File: src/rtl/act_writeback.sv
// Activation writeback: streams ReLU output beats into the activation buffer.
// Define ACT_WRITEBACK_MASK_EN to also pack per-element nonzero flags into a 32-bit mask buffer.
module act_writeback #(
    parameter int dataWidth = 32,
    parameter int addrWidth = 12
) (
    input  logic                 clk,
    input  logic                 rst,
    input  logic                 start,
    input  logic [15:0]          num_vertices,
    input  logic [9:0]           feat_len,
    input  logic [addrWidth-1:0] base_addr,
    input  logic                 a_valid,
    input  logic [dataWidth-1:0] a,
    output logic                 a_ready,
    output logic                 act_we,
    output logic [addrWidth-1:0] act_addr,
    output logic [dataWidth-1:0] act_wdata,
    output logic                 mask_we,
    output logic [addrWidth-1:0] mask_addr,
    output logic [31:0]          mask_wdata,
    output logic                 busy,
    output logic                 done,
    output logic [1:0]           dbg_state
);
    // Handshake: a beat transfers on a rising edge with a_valid && a_ready; a_ready is
    // high in every RUN cycle and a_valid may rise or fall in any cycle.
    typedef enum logic [1:0] {IDLE = 2'd0, RUN = 2'd1, FLUSH = 2'd2, DONE = 2'd3} state_t;

    state_t               state;
    logic [15:0]          nv_q;
    logic [15:0]          vtx;
    logic [9:0]           fl_q;
    logic [9:0]           elem;
    logic [addrWidth-1:0] base_q;
    logic [addrWidth-1:0] act_off;
    logic                 beat;
    logic                 last_elem;

    assign beat      = (state == RUN) && a_valid;
    assign last_elem = (elem == fl_q - 10'd1);
    assign a_ready   = (state == RUN);
    assign busy      = (state == RUN) || (state == FLUSH);
    assign done      = (state == DONE);
    assign dbg_state = state;

`ifndef ACT_WRITEBACK_MASK_EN
    logic last_vtx;
    assign last_vtx = (vtx + 16'd1 == nv_q);
`endif

    always_ff @(posedge clk or negedge rst) begin
        if (!rst) begin
            state     <= IDLE;
            nv_q      <= '0;
            fl_q      <= '0;
            base_q    <= '0;
            vtx       <= '0;
            elem      <= '0;
            act_off   <= '0;
            act_we    <= 1'b0;
            act_addr  <= '0;
            act_wdata <= '0;
        end else begin
            act_we    <= 1'b0;
            act_addr  <= '0;
            act_wdata <= '0;
            case (state)
                IDLE: begin
                    if (start) begin
                        nv_q    <= num_vertices;
                        fl_q    <= feat_len;
                        base_q  <= base_addr;
                        vtx     <= '0;
                        elem    <= '0;
                        act_off <= '0;
                        // An empty layer still reports completion so the sequencer can move on.
                        state   <= (num_vertices == 16'd0 || feat_len == 10'd0) ? DONE : RUN;
                    end
                end
                RUN: begin
                    if (beat) begin
                        act_we    <= 1'b1;
                        act_addr  <= base_q + act_off;
                        act_wdata <= a;
                        act_off   <= act_off + addrWidth'(1);
                        if (last_elem) begin
                            elem <= '0;
                            vtx  <= vtx + 16'd1;
`ifdef ACT_WRITEBACK_MASK_EN
                            state <= FLUSH;
`else
                            if (last_vtx) state <= DONE;
`endif
                        end else begin
                            elem <= elem + 10'd1;
                        end
                    end
                end
                FLUSH:   state <= (vtx == nv_q) ? DONE : RUN;
                DONE:    state <= IDLE;
                default: state <= IDLE;
            endcase
        end
    end

`ifdef ACT_WRITEBACK_MASK_EN
    logic [31:0]          acc;
    logic [31:0]          acc_next;
    logic [4:0]           bit_cnt;
    logic [addrWidth-1:0] mask_off;

    assign acc_next = acc | ({31'd0, (a != '0)} << bit_cnt);

    // Each vertex's mask begins at bit 0 of a fresh word; FLUSH drains any partial word.
    always_ff @(posedge clk or negedge rst) begin
        if (!rst) begin
            acc        <= '0;
            bit_cnt    <= '0;
            mask_off   <= '0;
            mask_we    <= 1'b0;
            mask_addr  <= '0;
            mask_wdata <= '0;
        end else begin
            mask_we    <= 1'b0;
            mask_addr  <= '0;
            mask_wdata <= '0;
            if (state == IDLE && start) begin
                acc      <= '0;
                bit_cnt  <= '0;
                mask_off <= '0;
            end else if (beat) begin
                if (bit_cnt == 5'd31) begin
                    mask_we    <= 1'b1;
                    mask_addr  <= base_q + mask_off;
                    mask_wdata <= acc_next;
                    mask_off   <= mask_off + addrWidth'(1);
                    acc        <= '0;
                    bit_cnt    <= '0;
                end else begin
                    acc     <= acc_next;
                    bit_cnt <= bit_cnt + 5'd1;
                end
            end else if (state == FLUSH && bit_cnt != 5'd0) begin
                mask_we    <= 1'b1;
                mask_addr  <= base_q + mask_off;
                mask_wdata <= acc;
                mask_off   <= mask_off + addrWidth'(1);
                acc        <= '0;
                bit_cnt    <= '0;
            end
        end
    end
`else
    assign mask_we    = 1'b0;
    assign mask_addr  = '0;
    assign mask_wdata = '0;
`endif

endmodule

File: config.mk
export PLATFORM = asap7
export DESIGN_NAME = act_writeback
export DESIGN_NICKNAME = d
export VERILOG_FILES = /design/src/rtl/act_writeback.sv
export SDC_FILE = /design/constraint.sdc
export NUM_CORES = 1
export LEC_CHECK = 0
export BUFFER_PORTS_ARGS = -buffer_cell BUFx2_ASAP7_75t_R
export CAP_MARGIN = 10
export CORE_MARGIN = 1.2
export CORE_UTILIZATION = 30
export CORNER = WC
export CTS_BUF_LIST = BUFx2_ASAP7_75t_R BUFx4_ASAP7_75t_R BUFx8_ASAP7_75t_R
export DETAILED_ROUTE_END_ITERATION = 7
export PLACE_DENSITY = 0.52
export SYNTH_ARGS = -nofsm -noshare
export SYNTH_HDL_FRONTEND = slang
export SYNTH_SLANG_ARGS = --single-unit
export TNS_END_PERCENT = 10
File: constraint.sdc
# times in ps, capacitances in fF
create_clock -name clk -period 1400 [get_ports clk]
set_clock_uncertainty 5 [all_clocks]
set_input_delay 420 -clock clk [delete_from_list [all_inputs] [get_ports clk]]
set_output_delay 420 -clock clk [all_outputs]
set_load 5 [all_outputs]
==> flow_metrics.tcl, run 1 <==
set metrics [dict create \
    utilization 0.362 \
    grt_max_degree 83 \
    cts_sinks 123 \
    final_common_cell "BUFx2" \
    hold_viol_final 0 \
    hold_path.class "reg -> reg" \
    finalCritPeriodShare 0.640 \
    first_pass_iters 4 \
    postRouteAntennaNets 0 \
    rsz0062_at_grt "false" \
    clk_path_buf_depth 2 \
    synthCells 742 \
    rows 68 \
    synth_compound_area_frac 0.142 \
    slew_violations 0 \
    ys_warn_count 1 \
    dp_hpwl_um 1640 \
    ys_seq_area_frac 0.443 \
    worst_ep_required_time_ps 975 \
    cts_hold_buffers 0 \
    synth_comb_area_leader "simple AND/OR/NAND/NOR gates" \
    crit_chain "INVx4 > NAND2x2 > INVx4 > BUFx2" \
    fmax_ghz 1.12 \
    yosysTopAreaCellShare 0.443 \
    cpPeakStageDelay_ps 151 \
    async_reset_ff_frac 1.00 \
    die_h_um 21.1 \
    drive_above_1_share 0.344 \
    cts_tree "built" \
    power.leakage_nw 1150 \
    grt_pass1_wl_um 3490 \
    ys.flop_type "DFFASRHQNx1" \
    wl_um 2250 \
    place.gp.congestion 0.540 \
    yosys.area.top_type "DFFASRHQNx1" \
    core_area_um2 343 \
    drv_cap 0 \
    overflow 0 \
    end_kind "output port" \
    power_w 0.000274 \
    htreeDepth 4 \
    cts_root_buf "BUFx4" \
    cp_max_fo 16 \
    drtIter0Drc 143 \
    fp.dieArea_um2 447 \
    routed-via-count 7144 \
    critPathBufInv 3 \
    slew_headroom 0.227 \
    tightest_slew_ps 247 \
    cp_slowest_cell "DFFASRHQNx1" \
    grt_usage 0.0608 \
    outcome "finished clean" \
    synth_area_um2 105 \
    dieWidth_um 21.1 \
    power_density_nw_per_um2 2210 \
    grt_pass1_vias 6352 \
    period_needed_ps 896 \
    port_buffers 123 \
    ir_drop_v 0.000843 \
    crit_family "flip-flops" \
    tns_ps 0 \
    crit_top_cell "INVx4" \
    ioPinCount 169 \
    crit_path_start_kind "flop" \
    ys_ff_latch 123 \
    setup_viol 0 \
    initial_core_util 0.307 \
    num_antenna_cells 0 \
    clock_latency_ps 115 \
    routed_via_density 6.39 \
    synth.distinct_cells 47 \
    wl_per_cell_um 2.01 \
    cp.arrival_ps 471 \
    numCtsBuffers 17 \
    worstSetupPathType "reg -> out" \
    final_nets 1045 \
    dp_slack_ps 491 \
    post_cts.repair.setup_buffers 0 \
    synth_xor_area_frac 0.0870 \
    syn_to_final_growth_pct 18.0 \
    fin_ws_ps 504 \
    synth_area_leaders "DFFASRHQNx1 (44%), XNOR2x2 (6.2%), AO21x1 (6.0%), BUFx2 (5.2%), AND2x2 (5.1%)" \
    synth-adder-area-share 0.0114 \
    remaining_drc_errors 0 \
    path_clk_slew_ps 25 \
    ctsResizeCount 0 \
    final_cell_mix "BUFx2 (125), DFFASRHQNx1 (123), TIEHIx1 (123)" \
    yosys.area_share.simple 0.214 \
    syn_area_per_cell_um2 0.142 \
]
==> logic make-up (layout without fill, tap and decap cells) <==
| group | after synthesis | in the layout |
|---|---|---|
| other | 2 | 168 |
| buffers and inverters | 174 | 248 |
| xor gates and xnor gates | 57 | 57 |
| DFF | 123 | 123 |
| and+or+nand+nor | 240 | 240 |
| adders and majority gates | 8 | 8 |
| AOI/OAI and AO/OA | 138 | 138 |
==> path summary, 6_finish.rpt <==
check                              from       endpoint  slack, ps  cells after the start
setup / recovery           dbg_state[0]        a_ready        504                      4
hold / removal                  elem[9]        elem[9]         94                      1
setup reg to reg           dbg_state[0]     act_off[8]        640                     10
hold reg to reg                 elem[9]        elem[9]         94                      1
max in group asynchronous           rst        nv_q[4]        834                      2
min in group asynchronous           rst  act_wdata[23]        345                      1
==> power breakdown <==
group / leakage [nW] / switching [W] / internal, W
registers: 275 / 0.0000173 / 0.0000824
logic: 796 / 0.0000435 / 0.0000559
clock network: 77.6 / 0.0000378 / 0.0000361
==> through the flow <==
| step | hold WS [ps] | instance area [µm²] | std cells |
|---|---|---|---|
| global placement | 94.1 | 119 | 1086 |
| CTS | 94.9 | 124 | 1118 |
| detailed placement | 95.4 | 119 | 1086 |
| finish | 94.0 | 124 | 1118 |
| global route | 99.7 | 124 | 1118 |
| floorplan | 87.2 | 113 | 908 |
==> synth_stat cells, types with 3 or more instances <==
library cell,count
DFFASRHQNx1,123
INVx1,85
BUFx2,75
AO21x1,72
AND2x2,61
NOR2x1,53
XNOR2x2,41
AND3x1,30
OR2x2,19
OR3x1,16
AO32x1,15
NAND2x1,15
OR4x1,15
XOR2x2,15
OA21x2,14
OAI21x1,10
BUFx3,8
AND5x1,7
AOI211x1,7
AND4x1,6
MAJx2,6
NOR3x1,6
OR5x1,5
OA211x2,4
OA22x2,4
OA31x2,3
==> area by class of cell <==
cell class / count / area, µm²
Clock buffer: 17 / 2.90
Fill cell: 1725 / 219
Sequential cell: 123 / 46.6
Timing Repair Buffer: 128 / 9.46
Multi-Input combinational cell: 443 / 47.9
Inverter: 88 / 3.97
Clock inverter: 15 / 2.04
Tap cell: 136 / 3.97
Tie cell: 168 / 7.35
==> state kept, by name, summed over array words and instances, names as in the netlist <==
name	count
elem	10
dbg_state	2
act_off	12
act_wdata	32
act_we	1
base_q	12
fl_q	10
nv_q	16
act_addr	12
vtx	16
==> layer usage <==
metal / share of wire / GRT usage / wire (µm)
M2: 0.44 / 0.153 / 999
M5: 0.034 / 0.0189 / 76
M4: 0.079 / 0.0222 / 177
M3: 0.44 / 0.106 / 996
M6: 0 / 0 / 0
M7: 0 / 0 / 0
No activity file was read; power rests on OpenSTA's default activity.
==> inputs of run 2 (changes only) <==
ABC_AREA = 1   (was unset)
clock period = 910 ps   (was 1400 ps; I/O delays follow)
==> flow_metrics.tcl, run 2 <==
set metrics [dict create \
    outcome "finished clean" \
    synth_area_um2 114 \
    top_register "act_wdata" \
    overflow 0 \
    final_cell_mix "BUFx2 (124), DFFASRHQNx1 (123), TIEHIx1 (123)" \
    cp.arrival_ps 456 \
    fmax_ghz 1.36 \
    synthTopCellsByCount "DFFASRHQNx1 (123), INVx1 (109), NOR2x1 (107)" \
    dieWidth_um 21.9 \
    ir_drop_v 0.00110 \
    tns_ps 0 \
    hold_path.class "reg -> reg" \
    fillers 1845 \
    r2r_start "fl_q[1]" \
    cts_root_buf "BUFx4" \
    tightest_slew_ps 232 \
    drtIter0Drc 113 \
    cp_max_fo 7 \
    synthCells 836 \
    routed_via_density 5.94 \
    rows 71 \
    drive_above_1_share 0.253 \
    slew_violations 0 \
    final_common_cell "BUFx2" \
    ys.flop_type "DFFASRHQNx1" \
    post_dp_cell_area_um2 128 \
    cts_sinks 123 \
    holdCritStartpoint "act_off[9]" \
    crit_path_start_kind "flop" \
    remaining_drc_errors 0 \
    dp_slack_ps 144 \
    fp.dieArea_um2 480 \
    yosys.area.top_type "DFFASRHQNx1" \
    startpoint "dbg_state[1]" \
    num_antenna_cells 0 \
    clock_latency_ps 118 \
    syn_area_per_cell_um2 0.136 \
    rsz0062_at_grt "false" \
    ys_warn_count 1 \
    cpPeakStageDelay_ps 138 \
    async_reset_ff_frac 1.00 \
    crit_family "flip-flops" \
    worst_ep_required_time_ps 632 \
    first_pass_iters 3 \
    power_density_nw_per_um2 3250 \
    slew_headroom 0.274 \
    largest_reg_flops 32 \
    htreeDepth 4 \
    place.gp.congestion 0.535 \
    yosysTopAreaCellShare 0.409 \
    grt_pass1_wl_um 3660 \
    final_nets 1143 \
    grt_usage 0.0603 \
    cts_tree "built" \
    dp_hpwl_um 1790 \
    top_regs "act_wdata x32, nv_q x16, vtx x16" \
    final_area_um2 133 \
    wl_per_cell_um 1.94 \
    power.leakage_nw 1200 \
    fin_ws_ps 176 \
    drv_cap 0 \
    die_h_um 21.9 \
    port_buffers 123 \
    end_kind "output port" \
    path_clk_slew_ps 26 \
    period_needed_ps 734 \
    crit_chain "INVx1 > NOR2x1 > BUFx2" \
    worstSetupPathType "reg -> out" \
    grt_max_degree 78 \
    numCtsBuffers 17 \
    ys_ff_latch 123 \
    yosys.cell_count.top_type "DFFASRHQNx1" \
    wl_um 2380 \
    syn_to_final_growth_pct 16.6 \
    fin_hold_ws_ps 96.5 \
    ioPinCount 169 \
    synth_area_leaders "DFFASRHQNx1 (41%), NOR2x1 (8.2%), NAND2x1 (5.7%), XOR2x2 (5.5%), AND3x1 (4.5%)" \
    setup_viol 0 \
    routed-via-count 7256 \
    fin_cells 1222 \
    finalCritPeriodShare 0.807 \
    postRouteAntennaNets 0 \
    clk_path_buf_depth 2 \
    critPathBufInv 2 \
    dp_cells 1190 \
    cts_hold_buffers 0 \
    core_area_um2 373 \
    initial_core_util 0.306 \
    post_cts.repair.setup_buffers 0 \
    hold_viol_final 0 \
    grt_pass1_vias 6742 \
    ys_seq_area_frac 0.409 \
    ctsResizeCount 0 \
    cp_slowest_cell "DFFASRHQNx1" \
    synth.distinct_cells 35 \
]
## run 2: cell count changes after synthesis, sizes merged, moves of 21 or more
cell and delta:
NAND2 +71, NOR2 +56, AND2 -42, OAI21 +30
AND3 +29, INV +25, NAND3 +25, XNOR2 -25
XOR2 +23, AO21 -22, AOI21 +21
## run 2: path summary, 6_finish.rpt
check	depth (start not counted)	slack, ps	endpoint
max	3	176	a_ready
min	1	97	act_off[9]
max reg2reg	10	205	vtx[15]
min reg2reg	1	97	act_off[9]
max in group asynchronous	2	551	vtx[15]
min in group asynchronous	1	167	base_q[10]
## run 2: layout make-up
class | count | area, µm² | area share
Multi-Input combinational cell | 515 | 55.1 | 0.414
Clock inverter | 13 | 1.75 | 0.0132
Tap cell | 142 | 4.14 | 0.0311
Tie cell | 168 | 7.35 | 0.0552
Inverter | 113 | 5.16 | 0.0388
Clock buffer | 19 | 3.25 | 0.0244
Timing Repair Buffer | 129 | 9.62 | 0.0723
Sequential cell | 123 | 46.6 | 0.351
## run 2: kinds of logic (layout without fill, tap and decap cells)
| logic type | Yosys count | count (layout) | synth area share |
|---|---|---|---|
| xor+xnor | 55 | 55 | 0.0773 |
| flops | 123 | 123 | 0.409 |
| other cells | 2 | 168 | 0.000767 |
| compound gates | 131 | 131 | 0.120 |
| buf+inv | 196 | 274 | 0.107 |
| simple gates | 327 | 327 | 0.282 |
| fa+ha+maj | 2 | 2 | 0.00358 |
## run 2: per-layer routing
layer  track usage  share of wire  routed length, µm
M3           0.114           0.47               1110
M7               0              0                  0
M2           0.142           0.43               1020
M4          0.0211          0.067                160
M6               0              0                  0
M5          0.0192          0.038                 91
## run 2: power by group
group | switching, W | leakage (nW) | internal (W) | total (W)
combinational | 0.0000845 | 850 | 0.0000759 | 0.000161
sequential | 0.0000253 | 270 | 0.000126 | 0.000151
clock | 0.0000586 | 83.9 | 0.0000611 | 0.000120
total | 0.000168 | 1200 | 0.000263 | 0.000432
## run 2: through the flow
| step | total power (W) | util |
|---|---|---|
| floorplan | 0.000297 | - |
| global placement | 0.000315 | 0.344 |
| CTS | 0.000437 | 0.357 |
| global route | 0.000452 | 0.357 |
| finish | 0.000432 | 0.357 |
| detailed placement | 0.000316 | 0.344 |
==> inputs of run 3 (changes only) <==
ABC_AREA = 0   (was 1)
clock period = 750 ps   (was 910 ps; I/O delays follow)
==> flow_metrics.tcl, run 3 (synthesized netlist as in run 1, its figures left out) <==
set metrics [dict create \
    slew_headroom 0.181 \
    overflow 0 \
    rows 68 \
    syn_to_final_growth_pct 17.6 \
    final_common_cell "BUFx2" \
    dieWidth_um 21.1 \
    cts_root_buf "BUFx4" \
    numCtsBuffers 17 \
    num_antenna_cells 0 \
    top_register "act_wdata" \
    largest_reg_flops 32 \
    postRouteAntennaNets 0 \
    grt_max_degree 69 \
    ctsResizeCount 0 \
    slew_violations 0 \
    cts_hold_buffers 0 \
    final_cell_mix "BUFx2 (128), DFFASRHQNx1 (123), TIEHIx1 (123)" \
    hold_path.class "reg -> reg" \
    grt_pass1_wl_um 3480 \
    drv_cap 0 \
    wl_per_cell_um 2.01 \
    worstSetupPathType "reg -> out" \
    end_kind "output port" \
    routed-via-count 7080 \
    fp.dieArea_um2 447 \
    top_regs "act_wdata x32, nv_q x16, vtx x16" \
    dp_hpwl_um 1660 \
    htreeDepth 4 \
    outcome "finished clean" \
    place.gp.congestion 0.546 \
    wl_um 2260 \
    final_nets 1051 \
    crit_path_start_kind "flop" \
    ioPinCount 169 \
    use_m3 0.110 \
    path_clk_slew_ps 24 \
    grt-busiest-layer "M2" \
    period_needed_ps 677 \
    grt_pass1_vias 6455 \
    grt_usage 0.0611 \
    cts_sinks 123 \
    post_cts.repair.setup_buffers 0 \
    power.leakage_nw 1160 \
    tightest_slew_ps 262 \
    rsz0062_at_grt "false" \
    clock_latency_ps 117 \
    first_pass_iters 4 \
    clk_path_buf_depth 2 \
    power_density_nw_per_um2 4080 \
    drtIter0Drc 158 \
    utilization 0.361 \
    worst_ep_required_time_ps 520 \
    cp_max_fo 11 \
    initial_core_util 0.307 \
    cp.arrival_ps 447 \
    setup_viol 0 \
    finalCritPeriodShare 0.903 \
    drive_above_1_share 0.347 \
    routed_via_density 6.31 \
    remaining_drc_errors 0 \
    core_area_um2 343 \
    hold_viol_final 0 \
    port_buffers 123 \
    die_h_um 21.1 \
    fmax_ghz 1.48 \
    tns_ps 0 \
    use_m4 0.0224 \
    ir_drop_v 0.00119 \
    cts_tree "built" \
    grt_util_m2 0.150 \
]
run 3: path summary, 6_finish.rpt:
check | from | to | slack, ps | cells after the start
min in group asynchronous | rst | act_wdata[26] | 130 | 1
max | dbg_state[1] | busy | 73 | 3
max reg2reg | vtx[0] | dbg_state[1] | 108 | 7
min | elem[9] | elem[9] | 97 | 1
max in group asynchronous | rst | dbg_state[0] | 427 | 2
min reg2reg | elem[9] | elem[9] | 97 | 1
run 3: critical path, cell delays in order (launching register included):
cell and delay (ps):
DFFASRHQNx1 152, BUFx2 80, XOR2x2 58, BUFx2 41
run 3: metrics by stage:
step | hold slack (ps) | setup slack (ps) | cells | total power (W) | cell area, µm²
after floorplan | 87.2 | 119 | 908 | 0.000352 | 113
after global placement | 96.7 | 120 | 1092 | 0.000377 | 120
after detailed placement | 97.1 | 117 | 1092 | 0.000377 | 120
after CTS | 97.4 | 62.4 | 1122 | 0.000511 | 124
after global routing | 98.4 | 49.9 | 1122 | 0.000527 | 124
final | 97.2 | 72.5 | 1122 | 0.000506 | 124
run 3: area by class of cell:
type	instances	area (µm²)
Fill cell	1747	219
Multi-Input combinational cell	443	47.9
Sequential cell	123	46.6
Timing Repair Buffer	134	9.94
Tie cell	168	7.35
Inverter	88	3.97
Tap cell	136	3.97
Clock buffer	19	3.25
Clock inverter	11	0.875
run 3: power by group:
| group | switching [W] | total [W] | internal, W |
|---|---|---|---|
| clock network | 0.0000615 | 0.000132 | 0.0000703 |
| logic | 0.0000819 | 0.000187 | 0.000105 |
| registers | 0.0000322 | 0.000186 | 0.000154 |
| total | 0.000176 | 0.000506 | 0.000329 |
run 3: per-layer routing:
layer	vias to the layer above	wire [µm]
M1	2691	-
M2	3908	992
M3	401	999
M4	78	187
M5	2	72
M6	0	3
M7	-	0
